`src/rtl/arb_req_agent_pkg.sv`:
```
// ---------------------------------------------------------------------------
// arb_pkg
// Shared types and constants for the arbiter requestor agent.
//   arb_cmd_t            : default-width command payload
//   ARB_DEF_DATA_W       : default payload width
//   ARB_DEF_STARVE_LIMIT : default wait-cycle threshold for starvation
//   arb_cnt_w()          : width of an occupancy counter that can hold 0..depth
// ---------------------------------------------------------------------------
package arb_pkg;

    localparam int ARB_DEF_DATA_W       = 32;
    localparam int ARB_DEF_STARVE_LIMIT = 64;

    typedef logic [ARB_DEF_DATA_W-1:0] arb_cmd_t;

    // An occupancy count must represent "full" (== depth), hence the extra bit.
    function automatic int arb_cnt_w(input int depth);
        return $clog2(depth) + 1;
    endfunction

endpackage

```
`src/rtl/arb_req_agent_if.sv`:
```
// ---------------------------------------------------------------------------
// arb_req_agent_if
// Groups the producer handshake, the arbiter req/gnt pair and the granted
// command output of one requestor agent.
//   master : producer/arbiter/consumer side (drives in_valid, in_data, gnt)
//   slave  : the agent itself (drives in_ready, req, out_valid, out_data)
// ---------------------------------------------------------------------------
interface arb_req_agent_if
    import arb_pkg::*;
#(
    parameter int DATA_W = ARB_DEF_DATA_W
);

    logic              in_valid;
    logic              in_ready;
    logic [DATA_W-1:0] in_data;
    logic              req;
    logic              gnt;
    logic              out_valid;
    logic [DATA_W-1:0] out_data;

    modport master (
        output in_valid, in_data, gnt,
        input  in_ready, req, out_valid, out_data
    );

    modport slave (
        input  in_valid, in_data, gnt,
        output in_ready, req, out_valid, out_data
    );

endinterface

```
`src/rtl/arb_req_agent_sync_fifo.sv`:
```
// ---------------------------------------------------------------------------
// sync_fifo
// Single-clock FIFO with a registered occupancy count. full/empty are decoded
// from the count so no pointer-compare ambiguity exists.
// Ports:
//   clk, rst     : clock, synchronous active-high reset
//   push_i       : write data_i at the write pointer (caller ensures !full_o)
//   data_i       : write data
//   pop_i        : advance the read pointer (caller ensures !empty_o)
//   rd_data_o    : head entry (valid while !empty_o)
//   count_o      : occupancy 0..DEPTH
//   full_o       : count_o == DEPTH
//   empty_o      : count_o == 0
// ---------------------------------------------------------------------------
module sync_fifo
    import arb_pkg::*;
#(
    parameter int DATA_W = ARB_DEF_DATA_W,
    parameter int DEPTH  = 4
) (
    input  logic                         clk,
    input  logic                         rst,
    input  logic                         push_i,
    input  logic [DATA_W-1:0]            data_i,
    input  logic                         pop_i,
    output logic [DATA_W-1:0]            rd_data_o,
    output logic [arb_cnt_w(DEPTH)-1:0]  count_o,
    output logic                         full_o,
    output logic                         empty_o
);

    localparam int AW = $clog2(DEPTH);
    localparam int CW = arb_cnt_w(DEPTH);

    logic [DATA_W-1:0] mem_q [DEPTH];
    logic [AW-1:0]     wr_ptr_q, wr_ptr_d;
    logic [AW-1:0]     rd_ptr_q, rd_ptr_d;
    logic [CW-1:0]     count_q, count_d;

    // Next-state for pointers and count. DEPTH is a power of two, so the
    // pointers wrap simply by overflowing their AW bits.
    always_comb begin
        wr_ptr_d = wr_ptr_q;
        rd_ptr_d = rd_ptr_q;
        count_d  = count_q;
        if (push_i) begin
            wr_ptr_d = wr_ptr_q + AW'(1);
        end
        if (pop_i) begin
            rd_ptr_d = rd_ptr_q + AW'(1);
        end
        case ({push_i, pop_i})
            2'b10:   count_d = count_q + CW'(1);
            2'b01:   count_d = count_q - CW'(1);
            default: count_d = count_q;
        endcase
    end

    // Pointer and count registers; reset flushes every entry.
    always_ff @(posedge clk) begin
        if (rst) begin
            wr_ptr_q <= '0;
            rd_ptr_q <= '0;
            count_q  <= '0;
        end else begin
            wr_ptr_q <= wr_ptr_d;
            rd_ptr_q <= rd_ptr_d;
            count_q  <= count_d;
        end
    end

    // Storage array. Contents need no reset: the count gates visibility.
    always_ff @(posedge clk) begin
        if (push_i) begin
            mem_q[wr_ptr_q] <= data_i;
        end
    end

    assign rd_data_o = mem_q[rd_ptr_q];
    assign count_o   = count_q;
    assign full_o    = (count_q == CW'(DEPTH));
    assign empty_o   = (count_q == '0);

endmodule

```
`src/rtl/arb_req_agent.sv`:
```
// ---------------------------------------------------------------------------
// arb_req_agent
// Requestor-side endpoint of a weighted round-robin arbiter. Buffers producer
// commands, requests while work is pending, pops the head on grant and shows
// it one cycle later on a registered output. Tracks how long the request has
// waited and flags starvation.
// Ports:
//   clk, rst   : clock, synchronous active-high reset
//   bus        : arb_req_agent_if.slave (in_valid/in_ready/in_data,
//                req/gnt, out_valid/out_data)
//   pend_cnt   : FIFO occupancy
//   starve     : request has waited >= STARVE_LIMIT cycles
//   proto_err  : sticky protocol error
// Optional feature macro: ARB_REQ_AGENT_PROTO_CHK_EN
//   defined   -> proto_err checker and gnt X-assertion are built
//   undefined -> proto_err tied to 0
// ---------------------------------------------------------------------------
module arb_req_agent
    import arb_pkg::*;
#(
    parameter int DATA_W       = ARB_DEF_DATA_W,
    parameter int DEPTH        = 4,
    parameter int WAIT_W       = 8,
    parameter int STARVE_LIMIT = ARB_DEF_STARVE_LIMIT
) (
    input  logic                         clk,
    input  logic                         rst,
    arb_req_agent_if.slave               bus,
    output logic [arb_cnt_w(DEPTH)-1:0]  pend_cnt,
    output logic                         starve,
    output logic                         proto_err
);

    localparam logic [WAIT_W-1:0] WAIT_MAX  = {WAIT_W{1'b1}};
    localparam logic [WAIT_W-1:0] STARVE_TH = WAIT_W'(STARVE_LIMIT);

    logic              fifoFull;
    logic              fifoEmpty;
    logic [DATA_W-1:0] headData;
    logic              req;
    logic              inReady;
    logic              push;
    logic              pop;

    logic              out_valid_q;
    logic [DATA_W-1:0] out_data_q;
    logic [WAIT_W-1:0] wait_cnt_q, wait_cnt_d;
    logic              starve_q;

    // No pop-bypass: in_ready depends only on the registered count, and req
    // is decoded from the same count so in_valid never reaches req.
    assign inReady = !fifoFull;
    assign req     = !fifoEmpty;
    assign push    = bus.in_valid & inReady;
    assign pop     = req & bus.gnt;

    sync_fifo #(
        .DATA_W (DATA_W),
        .DEPTH  (DEPTH)
    ) u_fifo (
        .clk       (clk),
        .rst       (rst),
        .push_i    (push),
        .data_i    (bus.in_data),
        .pop_i     (pop),
        .rd_data_o (headData),
        .count_o   (pend_cnt),
        .full_o    (fifoFull),
        .empty_o   (fifoEmpty)
    );

    // Wait counter: counts cycles of ungranted request, saturating, and
    // restarts whenever the request is served or withdrawn.
    always_comb begin
        wait_cnt_d = wait_cnt_q;
        if (!req || pop) begin
            wait_cnt_d = '0;
        end else if (wait_cnt_q != WAIT_MAX) begin
            wait_cnt_d = wait_cnt_q + WAIT_W'(1);
        end
    end

    // Output register, wait counter and starve flag. starve is registered
    // from the next count value so it always matches the stored counter and
    // drops in the same cycle the counter clears after a pop.
    always_ff @(posedge clk) begin
        if (rst) begin
            out_valid_q <= 1'b0;
            out_data_q  <= '0;
            wait_cnt_q  <= '0;
            starve_q    <= 1'b0;
        end else begin
            out_valid_q <= pop;
            if (pop) begin
                out_data_q <= headData;
            end
            wait_cnt_q <= wait_cnt_d;
            starve_q   <= (wait_cnt_d >= STARVE_TH);
        end
    end

    assign bus.in_ready  = inReady;
    assign bus.req       = req;
    assign bus.out_valid = out_valid_q;
    assign bus.out_data  = out_data_q;
    assign starve        = starve_q;

`ifdef ARB_REQ_AGENT_PROTO_CHK_EN
    logic req_q;
    logic pop_q;
    logic proto_err_q;

    // Sticky protocol checker: a grant without a request, or the request
    // vanishing without having been served (cannot happen with this FIFO,
    // kept to catch future breakage).
    always_ff @(posedge clk) begin
        if (rst) begin
            req_q       <= 1'b0;
            pop_q       <= 1'b0;
            proto_err_q <= 1'b0;
        end else begin
            req_q <= req;
            pop_q <= pop;
            if ((bus.gnt && !req) || (req_q && !req && !pop_q)) begin
                proto_err_q <= 1'b1;
            end
        end
    end

    assign proto_err = proto_err_q;

    gntKnownWhileReq: assert property (@(posedge clk) disable iff (rst)
        req |-> !$isunknown(bus.gnt));
`else
    assign proto_err = 1'b0;
`endif

endmodule

```
`src/flat_wrapper.sv`:
```
// flat-port wrapper written by rule: the top's interface ports become plain ports
module arb_req_agent_flat import arb_pkg::*;
#(
    parameter int DATA_W       = ARB_DEF_DATA_W,
    parameter int DEPTH        = 4,
    parameter int WAIT_W       = 8,
    parameter int STARVE_LIMIT = ARB_DEF_STARVE_LIMIT
)
  (clk, rst, pend_cnt, starve, proto_err, bus_in_valid, bus_in_data, bus_gnt, bus_in_ready, bus_req, bus_out_valid, bus_out_data);
  arb_req_agent_if #(.DATA_W(DATA_W)) bus_i ();
  input  logic clk;
  input  logic rst;
  output logic [arb_cnt_w(DEPTH)-1:0] pend_cnt;
  output logic starve;
  output logic proto_err;
  input wire logic [$bits(bus_i.in_valid)-1:0] bus_in_valid;
  input wire logic [$bits(bus_i.in_data)-1:0] bus_in_data;
  input wire logic [$bits(bus_i.gnt)-1:0] bus_gnt;
  output wire logic [$bits(bus_i.in_ready)-1:0] bus_in_ready;
  output wire logic [$bits(bus_i.req)-1:0] bus_req;
  output wire logic [$bits(bus_i.out_valid)-1:0] bus_out_valid;
  output wire logic [$bits(bus_i.out_data)-1:0] bus_out_data;
  assign bus_i.in_valid = bus_in_valid;
  assign bus_i.in_data = bus_in_data;
  assign bus_i.gnt = bus_gnt;
  assign bus_in_ready = bus_i.in_ready;
  assign bus_req = bus_i.req;
  assign bus_out_valid = bus_i.out_valid;
  assign bus_out_data = bus_i.out_data;
  arb_req_agent #(.DATA_W(DATA_W), .DEPTH(DEPTH), .WAIT_W(WAIT_W), .STARVE_LIMIT(STARVE_LIMIT)) u_core (.clk(clk), .rst(rst), .bus(bus_i), .pend_cnt(pend_cnt), .starve(starve), .proto_err(proto_err));
endmodule
```
`config.mk`:
```
export PLATFORM = asap7
export DESIGN_NAME = arb_req_agent_flat
export DESIGN_NICKNAME = d
export VERILOG_FILES = /design/src/rtl/arb_req_agent_pkg.sv /design/src/rtl/arb_req_agent_if.sv /design/src/rtl/arb_req_agent_sync_fifo.sv /design/src/rtl/arb_req_agent.sv /design/src/flat_wrapper.sv
export SDC_FILE = /design/constraint.sdc
export NUM_CORES = 1
export LEC_CHECK = 0
export BUFFER_PORTS_ARGS = -buffer_cell BUFx2_ASAP7_75t_R
export CAP_MARGIN = 15
export CORE_UTILIZATION = 60
export CORNER = WC
export CTS_CLUSTER_DIAMETER = 25
export DETAILED_ROUTE_END_ITERATION = 6
export GPL_ROUTABILITY_DRIVEN = 0
export PLACE_DENSITY = 0.8
export SLEW_MARGIN = 30
export SYNTH_ARGS = -nofsm -noshare
export SYNTH_HDL_FRONTEND = slang
export SYNTH_SLANG_ARGS = --single-unit
```
`constraint.sdc`:
```
# times in ps, capacitances in fF
create_clock -name clk -period 920 [get_ports clk]
set_input_delay 138 -clock clk [delete_from_list [all_inputs] [get_ports clk]]
set_output_delay 138 -clock clk [all_outputs]
set_load 2 [all_outputs]
```
==> out/results.txt <==
Startpoint Class - register
max_cap viols - 0
Setup WS post-layout - 388 ps
min Tclk post-route - 532 ps
Post-DP HPWL - 1190 µm
post-route cell area - 125 µm²
crit share post-route - 57.9%
CTS H-tree lvls - 4
Fin. Hold Viols - 0
Synth area leader - DFFHQNx1
Hold Buf Count CTS - 0
Die Footprint - 253 µm²
top post-synthesis cells by area - DFFHQNx1, AO21x1, NAND2x1
total number of yosys warnings - 1
fillers - 1011
Power, Total - 0.540 mW
CTS tree - built
clock slew seen by the registers of the worst setup and hold paths - 26 ps
CTS Sinks - 177
P&R area growth vs syn - 7.90%
wire per inst - 1.81 µm
RSZ-0062 raised after global routing - no
first-pass GRT wire length - 3180 µm
CTS max path bufs - 2
post_cts resized - 0
skew final - 8.18 ps
Setup-failing EPs final - 0
switch share - 25.1%
Post-CTS Setup Bufs - 0
Overall Global Routing Usage - 9.67%
row cnt - 51
total number of vias - 7499
Cell Pwr Density - 4320 mW/mm²
layout cell share with drive strength beyond 1 - 23.0%
Synth Cell Area - 116 µm²
achievable frequency - 1880 MHz
#FFs+latches synth - 177
post-place instance area - 118 µm²
Residual DRC - 0
Core Footprint - 190 µm²
Avg Cell Area, Syn - 0.124 µm²
clock root cell - BUFx4
later-pin clock latency in the skew report - 125 ps
Die H - 15.9 µm
Initial Util - 60.8%
drt first pass iters - 4
hold path endpoint - u_core.u_fifo.mem_q[0][20]$_DFFE_PP_
R2R depth - 5
commonest cells in the synthesized netlist - DFFHQNx1, INVx1, AO21x1
Num CTS Buffers - 17
share of power burned in registers - 50.1%
leak pwr - 1500 nW
Critical Path RT - 1035 ps
worst r2r src - u_core.u_fifo.count_o[0]$_SDFFE_PP0P_
Place WS - 383 ps
Post-synth ARST share - 0%
R2R setup slack - 388 ps
Seq. cell area - 51.7 µm²
post-synthesis sequential area ratio - 44.6%
CP Capture Type - register
worst r2r dst - u_core.u_fifo.mem_q[3][15]$_DFFE_PP_
Gate power share - 19.9%
initial DRC count - 188
Port Buffers - 74
Final TNS setup - 0 ps
Slew HR - 33.6%
count leader, synth - DFFHQNx1
ANT cells - 0
Hold Path Stages - 2
share of the synthesized area in the top cell type - 44.6%
NetSw - 0.136 mW
drt via density - 6.93
worst hold start - bus_in_data[20]
Hold Slack - 51.8 ps
area of the multi-input gates - 51.0 µm²
Die Width - 15.9 µm
GR Layer Usage M4 - 2.58%
Internal - 0.403 mW
antenna viol nets, final - 0
number of top-level pins - 76
Hold Path Class - input pin to register
Clock Power Share - 29.9%
critical path arrival - 647 ps
final WL - 1960 µm
outcome - finished, final reports clean
Worst Path Max Fanout - 41
Worst VDD drop - 0.00151 V
Cells after DPL - 1045
Tightest Pin Transition - 212 ps
largest net degree at the start of global routing - 85
cells after synthesis - 936
Top Usage Layer GRT - M2
Slew Limit Fails - 0
Layout Cells excl Fill - 1082
ys flop type - DFFHQNx1
M3 usage - 19.2%
Synth Net Count - 972
vias in the first global route - 6906
critical path class - register to register
post-route core utilization - 65.6%
Cell variety after synth - 29
net count reported at finish - 1003
M2 Usage GRT - 22.6%
GR Overflow Total - 0
==> cell families after synthesis <==
kind of cell              Yosys count  synth area share [%]
DFF                               177                  44.6
buffers and inverters             214                  11.3
xor gates and xnor gates            5                 0.693
and+or+nand+nor                   325                  25.1
AOI/OAI and AO/OA                 214                  18.3
other                               1                0.0378
==> cell type report <==
class,count,share of cell area (%)
flip-flops and latches,177,41.4
clock buffers,28,4.41
inverters,142,5.02
multi-input cells,544,40.8
clock inverters,4,0.257
well taps,102,2.38
repair buffers,84,5.72
tie cells,1,0.0350
==> how the worst max path moves through the flow <==
| stage | endpoint | slack [ps] | start |
|---|---|---|---|
| floorplan | u_core.wait_cnt_q[5]$_SDFF_PP0_ | 524 | rst |
| detailed placement | u_core.u_fifo.mem_q[1][22]$_DFFE_PP_ | 383 | bus_in_valid |
| global placement | u_core.u_fifo.mem_q[0][29]$_DFFE_PP_ | 342 | u_core.u_fifo.wr_ptr_q[1]$_SDFFE_PP0P_ |
| CTS | u_core.u_fifo.mem_q[3][15]$_DFFE_PP_ | 391 | u_core.u_fifo.count_o[0]$_SDFFE_PP0P_ |
| finish | u_core.u_fifo.mem_q[3][15]$_DFFE_PP_ | 388 | u_core.u_fifo.count_o[0]$_SDFFE_PP0P_ |
| global route | u_core.u_fifo.mem_q[3][15]$_DFFE_PP_ | 362 | u_core.u_fifo.count_o[0]$_SDFFE_PP0P_ |
==> registers in the layout (all words and copies together) (netlist names) <==
name / flops
u_core.wait_cnt_q: 8
u_core.bus.out_valid: 1
u_core.u_fifo.wr_ptr_q: 2
u_core.starve: 1
u_core.u_fifo.count_o: 3
u_core.u_fifo.rd_ptr_q: 2
u_core.u_fifo.mem_q: 128
u_core.bus.out_data: 32
==> power by group through the flow <==
stage | Clock [mW] | Combinational, mW | Sequential, mW
5_1_grt | 0.168 | 0.115 | 0.273
3_3_place_gp | 0 | 0.104 | 0.277
6_report | 0.162 | 0.108 | 0.271
3_5_place_dp | 0 | 0.106 | 0.277
4_1_cts | 0.163 | 0.107 | 0.271
2_1_floorplan | 0 | 0.0973 | 0.273
==> per-layer routing <==
layer | wire (µm) | share of wire [%]
M2 | 780 | 40
M3 | 923 | 47
M4 | 195 | 10
M5 | 56 | 2.9
M6 | 0 | 0
M7 | 0 | 0
==> placed cells by master (no fill, tap or decap), drive strengths merged <==
cell,instances
AOI22,1
AND3,105
NOR3,1
OR2,2
AOI21,3
AO21,127
OAI21,4
INV,146
OA21,10
BUF,112
TIELO,1
OA211,69
XOR2,4
NAND2,102
DFFHQN,177
AND2,2
OR3,41
XNOR2,1
NOR2,71
OR4,1
==> worst max-delay path, cell delays in order, from the launching register on <==
cell	delay, ps
DFFHQNx1	125
NAND2x2	52
OA211x2	123
BUFx3	134
NOR2x1	42
AO21x1	39
No activity file was read; power rests on OpenSTA's default activity.
